File: src/rtl/svc_rv_mem_arb.sv
// Two-port (instruction/data) arbiter onto one single-cycle-latency memory port.
// Data wins contention until it has won MAX_STREAK times in a row over a waiting fetch.
module svc_rv_mem_arb #(
    parameter int AW         = 10,
    parameter int XLEN       = 32,
    parameter int MAX_STREAK = 4
) (
    input  logic              clk,
    input  logic              rst_n,
    // instruction side
    input  logic              i_valid,
    input  logic [AW-1:0]     i_addr,
    output logic              i_ready,
    output logic              i_rvalid,
    output logic [XLEN-1:0]   i_rdata,
    // data side
    input  logic              d_valid,
    input  logic              d_we,
    input  logic [AW-1:0]     d_addr,
    input  logic [XLEN-1:0]   d_wdata,
    input  logic [XLEN/8-1:0] d_wstrb,
    output logic              d_ready,
    output logic              d_rvalid,
    output logic [XLEN-1:0]   d_rdata,
    // memory side
    output logic              m_en,
    output logic              m_we,
    output logic [AW-1:0]     m_addr,
    output logic [XLEN-1:0]   m_wdata,
    output logic [XLEN/8-1:0] m_wstrb,
    input  logic [XLEN-1:0]   m_rdata,
    // observability of the fairness counter
    output logic [3:0]        dbg_streak
);

    localparam logic [3:0] STREAK_MAX = 4'(MAX_STREAK);

    // Handshake: a request is granted in a cycle where its valid and ready are both 1.
    // Ready is a pure function of the valids and the streak, never of response state.
    logic [3:0] streak_q, streak_d;
    logic       rsp_i_q, rsp_i_d;
    logic       rsp_d_q, rsp_d_d;
    logic       i_starved;

    always_ff @(posedge clk or negedge rst_n) begin
        if (!rst_n) begin
            streak_q <= 4'd0;
            rsp_i_q  <= 1'b0;
            rsp_d_q  <= 1'b0;
        end else begin
            streak_q <= streak_d;
            rsp_i_q  <= rsp_i_d;
            rsp_d_q  <= rsp_d_d;
        end
    end

    // Grant selection; rst_n gates ready so nothing issues while in reset.
    always_comb begin
        i_starved = i_valid && (streak_q == STREAK_MAX);
        d_ready   = rst_n & d_valid & ~i_starved;
        i_ready   = rst_n & i_valid & ~d_ready;
    end

    always_comb begin
        streak_d = streak_q;
        if (!i_valid || i_ready) begin
            streak_d = 4'd0;
        end else if (d_ready) begin
            streak_d = (streak_q == STREAK_MAX) ? STREAK_MAX : streak_q + 4'd1;
        end
        rsp_i_d = i_ready;
        rsp_d_d = d_ready & ~d_we;
    end

    always_comb begin
        m_en    = i_ready | d_ready;
        m_we    = d_ready & d_we;
        m_addr  = '0;
        m_wdata = '0;
        m_wstrb = '0;
        if (d_ready) begin
            m_addr = d_addr;
        end else if (i_ready) begin
            m_addr = i_addr;
        end
        if (m_we) begin
            m_wdata = d_wdata;
            m_wstrb = d_wstrb;
        end
    end

    // Read data is steered to whichever port owned last cycle's read.
    always_comb begin
        i_rvalid   = rsp_i_q;
        d_rvalid   = rsp_d_q;
        i_rdata    = rsp_i_q ? m_rdata : '0;
        d_rdata    = rsp_d_q ? m_rdata : '0;
        dbg_streak = streak_q;
    end

endmodule

File: config.mk
export PLATFORM = asap7
export DESIGN_NAME = svc_rv_mem_arb
export DESIGN_NICKNAME = d
export VERILOG_FILES = /design/src/rtl/svc_rv_mem_arb.sv
export SDC_FILE = /design/constraint.sdc
export NUM_CORES = 1
export LEC_CHECK = 0
export ABC_AREA = 0
export BUFFER_PORTS_ARGS = -buffer_cell BUFx2_ASAP7_75t_R
export CORE_ASPECT_RATIO = 0.7
export CORE_MARGIN = 1
export CORE_UTILIZATION = 34
export CORNER = TC
export DETAILED_ROUTE_END_ITERATION = 8
export PLACE_DENSITY = 0.84
export SLEW_MARGIN = 40
export SYNTH_ARGS = -nofsm -noshare
export SYNTH_HDL_FRONTEND = slang
export SYNTH_SLANG_ARGS = --single-unit
File: constraint.sdc
# times in ps, capacitances in fF
create_clock -name clk -period 315 [get_ports clk]
set_input_delay 31.5 -clock clk [delete_from_list [all_inputs] [get_ports clk]]
set_output_delay 31.5 -clock clk [all_outputs]
set_load 5 [all_outputs]
### Word-level counts from Yosys, hierarchy flattened

Index checks and enable logic that the tools add are counted.

| word-level totals | value |
|---|---|
| flip-flop bits (word level) | 6 |
| output and inout bits | 120 |
| input port bits | 93 |

| operators by class | value |
|---|---|
| bitwise logic cells | 10 |
| $add $sub $neg | 1 |
| mux-type cells | 9 |
| reductions and logical operators | 4 |
| equal/unequal tests | 1 |

Operator list:

| cell | number |
|---|---|
| two-way mux 32 bit | 3 |
| two-way mux 10 bit | 2 |
| two-way mux 4 bit | 4 |
| bitwise AND 1 bit | 6 |
| adder 4 x 1 -> 4 bit, second input constant | 1 |
| == test 4 x 3 -> 1 bit, second input constant | 1 |
| NOT 1 bit | 3 |
| nonzero test 2 bit | 1 |
| logical AND 1 bit | 1 |
| zero test 1 bit | 1 |
| logical OR 1 bit | 1 |
| bitwise OR 1 bit | 1 |

### Logic depth before layout (Yosys ltp)

Gate-level depths: netlist of run 1.

| logic depth | value |
|---|---|
| depth after elaboration | 8 |
| depth in mapped cells | 7 |

### Worst setup path after synthesis of run 1

OpenSTA, ideal clock, no wires.

| timing path | value |
|---|---|
| path kind | flip-flop to output port |
| from | register streak_q[0], in the netlist dbg_streak[0] |
| to | output port m_addr[0] |
| buffers on the path | 1 |
| path slack | 31.3 ps |
| stages on the path, launching flop included | 6 |
| data required time | 283.5 ps |
| data arrival time | 252.2 ps |
| path through | DFFASRHQNx1 > INVx4 > OR5x1 > AND2x2 > BUFx3 > AO21x1 |

| between the ends | value |
|---|---|
| word-level cells in the longest chain between the ends | 8 |

Ends and longest elaborated chain:

| element | RTL line | source |
|---|---|---|
| start: declaration | 40 | `logic [3:0] streak_q, streak_d;` |
| start signal: assignment | 51 | `streak_q <= streak_d;` |
| == test 4 x 3 -> 1 bit * | 59 | `i_starved = i_valid && (streak_q == STREAK_MAX);` |
| logical AND 1 bit * | 59 |  |
| NOT 1 bit * | 60 | `d_ready = rst_n & d_valid & ~i_starved;` |
| bitwise AND 1 bit * | 60 |  |
| named net d_ready | 22 | `output logic d_ready,` |
| NOT 1 bit | 61 | `i_ready = rst_n & i_valid & ~d_ready;` |
| bitwise AND 1 bit | 61 |  |
| two-way mux 10 bit | 83 | `end else if (i_ready) begin` |
| two-way mux 10 bit * | 81 | `if (d_ready) begin` |
| end: declaration | 28 | `output logic [AW-1:0] m_addr,` |

The timed path passes the listed nets; every way through them passes the cells marked *.

### Final worst setup path of run 1

| timing path | value |
|---|---|
| from | register streak_q[2], in the netlist dbg_streak[2] |
| to | output port m_wstrb[3] |

| between the ends | value |
|---|---|
| word-level cells in the longest chain between the ends | 6 |

Ends and longest elaborated chain:

| element | RTL line | source |
|---|---|---|
| == test 4 x 3 -> 1 bit | 59 |  |
| logical AND 1 bit | 59 |  |
| NOT 1 bit | 60 |  |
| bitwise AND 1 bit | 60 |  |
| bitwise AND 1 bit | 77 | `m_we = d_ready & d_we;` |
| two-way mux 4 bit | 86 | `if (m_we) begin` |
| end: declaration | 30 | `output logic [XLEN/8-1:0] m_wstrb,` |

No other way between the ends.

==> impl.org, run 1 <==
** Power and ir drop
- Sequential share of power :: 0.108
- Switching Fraction :: 0.4658
- Leakage dissipation :: 0.04758 µW
- Total power per unit cell area :: 3638 mW/mm²
- After layout, the design draws a total of 136.2 µW.
- The share of total power dissipated in combinational logic is 0.761.
- Net switching power of the design :: 63.45 µW
- The internal portion of the total power is 72.73 µW.
- The worst-case IR drop observed on VDD is 1.501 mV.
- Of the total power, the clock network draws 0.131.

** Worst setup path
- Critical Path Slowest Stage Cell :: DFFASRHQNx1
- Worst reg2reg endpoint :: dbg_streak[3]
- Dominant delay contributor by cell family on the critical path :: simple AND/OR/NAND/NOR gates
- Data arrival time of the worst path :: 279 ps
- Sequence of cells on the critical path :: OR5x1, AND3x4, BUFx12f, AND2x2, BUFx4f
- Buffers and inverters on the worst path :: 2
- Largest fanout on the critical path :: 20
- Category of the worst setup path launch point :: flip-flop
- Worst flop-to-flop path startpoint :: dbg_streak[0]
- The critical path in this run is classified as flip-flop to primary output.
- The setup check on the worst reg-to-reg path leaves a slack of 94 ps.
- The number of cells on the worst reg-to-reg path is 4.
- Crit path capture type :: primary output
- CP Data Required Time :: 284 ps
- Largest stage delay on the critical path :: 73 ps

** Place
- Timing analysis after detailed placement gives a worst setup slack of 33.53 ps.
- DP Wirelength :: 706.9 µm
- Post-place instance area :: 35.53 µm²
- The congestion estimate from routability-driven global placement came to 0.5478.
- In this run the tool buffered the top-level ports with 212 buffer cells.

** Route
- Summed over all layers, the routed wires come to 828 µm.
- For this block, the via count after detailed routing is 2507.
- Wire per inst :: 1.890 µm
- DRT Pass-1 Iters :: 2
- Drt first-iter violations :: 32
- Post-route DRC :: 0
- The count of nets left with antenna violations once routing finished came out at 0.
- Vias per std cell :: 5.724

** Timing
- Derived from the worst setup path, the maximum achievable clock frequency is 3218 MHz.
- The worst path needs 310.8 ps of the cycle, external delays included.
- Final-report setup violation count :: 0
- For the pin with the worst max-slew slack, the measured transition is 66.18 ps.
- Fraction of the cycle the final worst path needs :: 0.9865
- Setup repair after global routing could not meet its margin everywhere.
- The final hold violation count is 0.
- Fin Hold WS :: 8.354 ps
- Worst setup margin :: 4.248 ps
- The worst pin sits at a relative slew slack of 0.7932.
- The clock arrives with 1.796 ps of skew.
- The number of slew-limit violations in the final report came to 0.

** Worst hold path
- The min-delay analysis places its worst path in the category primary input to async pin.

** GRT
- Global-route wire length before repair :: 1167 µm
- Overflow left after global routing :: 0
- Largest net degree at the start of global routing :: 34
- In the global route stage, overall resource usage came out at 0.09911.
- Number of global-route vias before repair :: 2384

** Synth
- Synthesis produced a netlist whose cell count is 176.
- Yosys reg bits :: 6
- For this run, the register share of the synthesized area comes to 0.1164.
- The cell area that synthesis handed to floorplanning was 19.54 µm².
- Averaged over all synthesized cells, the footprint is 0.1110 µm².
- For this run, the number of Yosys warnings is 1.
- The number of different library cells used by synthesis comes to 24.

** Outcome
- The flow ran to the end, and the final reports show no timing, DRC or antenna violations.

** Final layout
- Number of diodes :: 0
- Measured on the finished design, the core utilization comes to 0.6686.
- Proportion of layout cells with a drive suffix above 1 :: 0.8954
- The library cell used most frequently in the layout, excluding fill and tap cells, is BUFx2.
- The area growth from synthesis to layout is 91.64%.
- Leading cell types in the layout, fill and taps excluded :: 179 x BUFx2, 71 x AND2x2, 39 x BUFx3
- After routing the design area is 37.44 µm².
- After the last flow step, the layout net total stands at 487.

** Clock network
- In this run the number of H-tree levels came out at 1.
- Clock root buffer :: BUFx2
- At the later pin of the worst-skew pair, clock insertion delay measures 37 ps.
- After clock tree synthesis, the clock-pin slew on the worst setup and hold paths is 13 ps.
- TritonCTS built the clock tree.
- Buffers inserted to repair hold after CTS numbered 0.
- The clock net in this run drives a total of 6 sinks.
- The longest clock path from root to sink contains 2 buffers.
- Clock buffer count from CTS :: 3

** Floorplanning
- Floorplan row count :: 23
- I/O pin cnt :: 213
- The die covers 92.26 µm².
- After floorplanning, the core was sized to cover 56.00 µm².
- Initial Utilization :: 0.3489
- The floorplan step set the die width to 11.06 µm.
- Y dimension of the die :: 8.342 µm

** Flow run
- Across the run, the number of max-cap violations was 0.
## power groups by stage
stage,combinational (µW),sequential [µW],clock (µW)
finish,104,14.7,17.9
global route,107,14.7,19.0
CTS,101,14.7,18.2
detailed placement,100,15.0,0
global placement,99.5,15.0,0
floorplan,59.8,15.2,0
## synthesized netlist by cell type, drive strengths merged
| library cell | instances | area, µm² |
|---|---|---|
| OR5 | 1 | 0.1166 |
| AND3 | 4 | 0.3499 |
| TIEHI | 1 | 0.04374 |
| OR3 | 1 | 0.08748 |
| NOR2 | 1 | 0.08748 |
| XNOR2 | 2 | 0.3208 |
| OA21 | 2 | 0.2041 |
| NAND2 | 2 | 0.1750 |
| AND5 | 1 | 0.1166 |
| OA211 | 11 | 1.283 |
| BUF | 15 | 1.750 |
| DFFASRHQN | 6 | 2.274 |
| AND4 | 1 | 0.1166 |
| OR4 | 2 | 0.2333 |
| AND2 | 102 | 10.61 |
| AOI21 | 1 | 0.1166 |
| AO21 | 13 | 1.137 |
| INV | 10 | 0.5103 |
## cell families after synthesis
family,count (synthesis),synth area share
other,1,0.002239
AO/OA/AOI/OAI,27,0.1403
flip-flops,6,0.1164
buffers and inverters,25,0.1157
XOR/XNOR,2,0.01642
AND/OR/NAND/NOR,115,0.6090
## flip-flops by register name, indices dropped and copies added (netlist names)
name and count:
d_rvalid 1, dbg_streak 4, i_rvalid 1
## final cells by class
type / count / area (µm²)
fillers: 331 / 18.56
repair buffers: 223 / 17.47
multi-input cells: 144 / 15.37
flip-flops and latches: 6 / 2.274
well taps: 46 / 1.341
inverters: 10 / 0.5103
tie cells: 6 / 0.2624
clock buffers: 3 / 0.2187
## stage by stage
| step | instances | TNS (ps) |
|---|---|---|
| global route | 438 | -41.33 |
| floorplan | 181 | 0 |
| CTS | 435 | 0 |
| finish | 438 | 0 |
| global placement | 431 | 0 |
| detailed placement | 431 | 0 |
## routing by layer
metal | global-route usage | routed length, µm | up-vias
M5 | 0.05566 | 95 | 0
M4 | 0.06253 | 125 | 125
M3 | 0.1793 | 340 | 262
M2 | 0.1927 | 266 | 1137
M6 | 0 | 0 | 0
M7 | 0 | 0 | -
M1 | - | - | 983
## worst max-delay path by stage
stage / from / endpoint / slack (ps) / cells after the start
5_1_grt: dbg_streak[2] / m_wstrb[0] / -4 / 5
4_1_cts: dbg_streak[0] / m_wstrb[3] / 0.6 / 6
6_report: dbg_streak[2] / m_wstrb[3] / 4 / 5
3_5_place_dp: dbg_streak[0] / m_addr[4] / 34 / 5
2_1_floorplan: dbg_streak[0] / m_addr[0] / 31 / 5
3_3_place_gp: dbg_streak[0] / m_addr[7] / 36 / 5
## timing repair
| item | in CTS | in global routing |
|---|---|---|
| setup buffers | 1 | 3 |
| pin swaps | 0 | 2 |
| gates resized for setup | 2 | 47 |
| endpoints found under the setup margin | 46 | 36 |
Note: power is estimated with default switching activity, not from simulation.
==> run 2: changes to the inputs <==
--- a/config.mk
+++ b/config.mk
@@ -6,6 +6,7 @@
 export NUM_CORES = 1
 export LEC_CHECK = 0
 export ABC_AREA = 0
+export ABC_CLOCK_PERIOD_IN_PS = 315
 export BUFFER_PORTS_ARGS = -buffer_cell BUFx2_ASAP7_75t_R
 export CORE_ASPECT_RATIO = 0.7
 export CORE_MARGIN = 1
@@ -13,6 +14,7 @@
 export CORNER = TC
 export DETAILED_ROUTE_END_ITERATION = 8
 export PLACE_DENSITY = 0.84
+export RECOVER_POWER = 25
 export SLEW_MARGIN = 40
 export SYNTH_ARGS = -nofsm -noshare
 export SYNTH_HDL_FRONTEND = slang
==> run 2 against run 1 <==
  * Clock skew grew 0.18 ps
  * Worst hold slack gained 4.7 ps
  * Largest power group unchanged
  * Via count is essentially flat
==> impl.org, run 2 (same netlist as run 1, synthesis figures left out) <==
** Power and ir drop
- The share of total power in sequential cells was 0.108 (about the same).
- Worst IR Drop VDD :: 1.501 mV (about the same)
- Part of the power in combinational logic :: 0.760 (was 0.761)
- The switching power total is 63.55 µW (was 63.45 µW).
- The clock share of power is 0.132 (was 0.131).
- Internal power :: 72.55 µW (was 72.73 µW)
- The total power came to 136.1 µW (was 136.2 µW).
- The areal power density over the cells was 3642 mW/mm² (was 3638 mW/mm²).
- Leakage dissipation :: 0.04738 µW (was 0.04758 µW)
- Switching Fraction :: 0.4668 (was 0.4658)

** Route
- The wire length per cell after detailed routing was 1.890 µm (unchanged).
- The count of vias placed by the detailed router was 2506 (was 2507).
- DRT Pass-1 Iters :: 2 (unchanged)
- Antenna viol nets, final :: 0 (unchanged)
- The DRC violation count after routing came to 0 (unchanged).
- The vias per cell came to 5.721 (was 5.724).
- Post-detailed-routing wire length :: 828 µm (unchanged)
- Drt first-iter violations :: 32 (unchanged)

** GRT
- The final global-route overflow total came to 0 (unchanged).
- The fraction of M4 tracks used by global routing is 0.06253 (unchanged).
- Global-route wire length before repair :: 1167 µm (unchanged)
- The global routing M2 resource utilization came to 0.1927 (unchanged).
- The number of global-route vias before repair was 2384 (unchanged).
- The pin count of the biggest net entering global routing came to 34 (unchanged).
- M3 Usage GRT :: 0.1793 (unchanged)
- Total global-route track usage :: 0.09911 (unchanged)
- The busiest metal layer after global routing is M2 (unchanged).

** Final layout
- Post-Layout Cell Count :: 438 (unchanged)
- The storage element area is 2.274 µm² (unchanged).
- Utilization after layout :: 0.6675 (was 0.6686)
- The share of cells above drive strength 1 came to 0.8954 (unchanged).
- Leading cell types in the layout, fill and taps excluded :: 183 x BUFx2, 71 x AND2x2, 35 x BUFx3 (was 179 x BUFx2, 71 x AND2x2, 39 x BUFx3)
- Commonest non-fill, non-tap cell in the layout :: BUFx2 (unchanged)
- # nets final :: 487 (unchanged)
- Area taken by multi-input logic gates :: 15.37 µm² (unchanged)
- The number of antenna cells inserted came to 0 (unchanged).
- The flip-flop count of the largest register, all copies and words added was 4 (unchanged).
- The growth of design area from synthesis to finish is 91.35% (was 91.64%).
- Filler cell count in the final layout :: 335 (was 331)

** Clock network
- The worst-case clock buffer depth came to 2 (unchanged).
- Number of buffers added to fix hold violations after cts :: 0 (unchanged)
- The clock slew at the register clock pins of the worst setup and hold paths came to 13 ps (about the same).
- Worst skew pair latency :: 37 ps (about the same)
- The cell at the root of the clock tree is BUFx2 (unchanged).
- Number of clock sinks seen by CTS :: 6 (unchanged)
- Clock tree from TritonCTS :: done (unchanged)
- The TritonCTS buffer count came to 3 (unchanged).
- The number of levels in the clock H-tree came to 1 (unchanged).

** Worst setup path
- The type of the worst setup path was flip-flop to primary output (unchanged).
- Crit path capture type :: primary output (unchanged)
- The critical-path maximum fanout came to 20 (unchanged).
- Worst flop-to-flop path startpoint :: dbg_streak[0] (unchanged)
- The required arrival time at the worst endpoint was 284 ps (about the same).
- The data arrival time of the critical path came to 280 ps (was 279 ps).
- CP Launch Point :: dbg_streak[2] (unchanged)
- Category of the worst setup path launch point :: flip-flop (unchanged)

** Outcome
- Outcome :: finished, final reports clean (unchanged)

** Timing
- RSZ-0062 raised after global routing: true (unchanged).
- Final-report setup violation count :: 0 (unchanged)
- Final Hold Vio Count :: 0 (unchanged)
- Highest clock rate :: 3215 MHz (was 3218 MHz)
- Worst setup margin :: 3.945 ps (was 4.248 ps)
- Slew at the pin closest to its max-slew limit :: 94.66 ps (was 66.18 ps)
- The clock tree skew after final layout was 1.981 ps (was 1.796 ps).
- Max-Slew Margin vs Limit :: 0.7042 (was 0.7932)
- Pins Over Slew Limit :: 0 (unchanged)
- The time the worst path needs with I/O delays and setup came to 311.1 ps (was 310.8 ps).
- The period utilization came to 0.9875 (was 0.9865).

** Place
- Final weighted congestion in routability-driven placement :: 0.5478 (unchanged)
- The post-placement cell count is 431 (unchanged).
- DP Wirelength :: 706.9 µm (unchanged)
- Post-placement worst setup slack :: 33.53 ps (unchanged)
- Buffers on Ports :: 212 (unchanged)

** Floorplanning
- Core region area :: 56.00 µm² (unchanged)
- The row count is 23 (unchanged).
- The die boundary width came to 11.06 µm (unchanged).
- The area enclosed by the die boundary was 92.26 µm² (unchanged).
- The count of pins on the block boundary came to 213 (unchanged).
- The height of the chip was 8.342 µm (unchanged).
- Initial Utilization :: 0.3489 (unchanged)

** Flow run
- The total of max-cap violations was 0 (unchanged).

** Worst hold path
- Hold WC Path Type :: primary input to async pin (unchanged)
run 2: worst paths after layout:
path,endpoint,slack [ps],depth (start not counted)
max,m_wstrb[3],4,5
min,dbg_streak[0],13,2
max reg2reg,dbg_streak[3],94,4
min reg2reg,dbg_streak[1],92,3
max in group asynchronous,i_rvalid,285,2
min in group clk,d_rvalid,19,3
run 2: metrics by stage:
step | hold WS [ps] | instance area (µm²) | TNS [ps]
floorplan | 10.34 | 19.76 | 0
global placement | 48.52 | 35.53 | 0
detailed placement | 48.50 | 35.53 | 0
CTS | 7.625 | 36.03 | 0
global route | 12.93 | 37.38 | -41.33
finish | 13.10 | 37.38 | 0
run 2: repair_timing:
item	CTS	global route
endpoints found under the setup margin	46	36
hold endpoints to repair	0	0
gates resized for setup	2	47
setup buffers	1	3
pin swaps	0	2
run 2: critical path, cell delays in order, from the launching register on:
cell and delay, ps:
DFFASRHQNx1 73, OR5x1 61, AND3x4 34, BUFx12f 24
AND2x2 24, BUFx4f 21
run 2: power groups by stage:
stage / clock [µW] / combinational (µW) / sequential, µW
detailed placement: 0 / 100 / 15.0
global route: 19.0 / 107 / 14.7
global placement: 0 / 99.5 / 15.0
floorplan: 0 / 59.8 / 15.2
CTS: 18.2 / 101 / 14.7
finish: 18.0 / 103 / 14.7
run 2: cell type report:
cell class / instances / share of cell area
Multi-Input combinational cell: 144 / 0.4111
Tie cell: 6 / 0.007020
Timing Repair Buffer: 223 / 0.4657
Tap cell: 46 / 0.03588
Inverter: 10 / 0.01365
Clock buffer: 3 / 0.005850
Sequential cell: 6 / 0.06084
run 2: per-layer routing:
metal,wire [µm],part of all wire
M3,340,0.41
M5,95,0.11
M4,126,0.15
M6,0,0
M7,0,0
M2,266,0.32
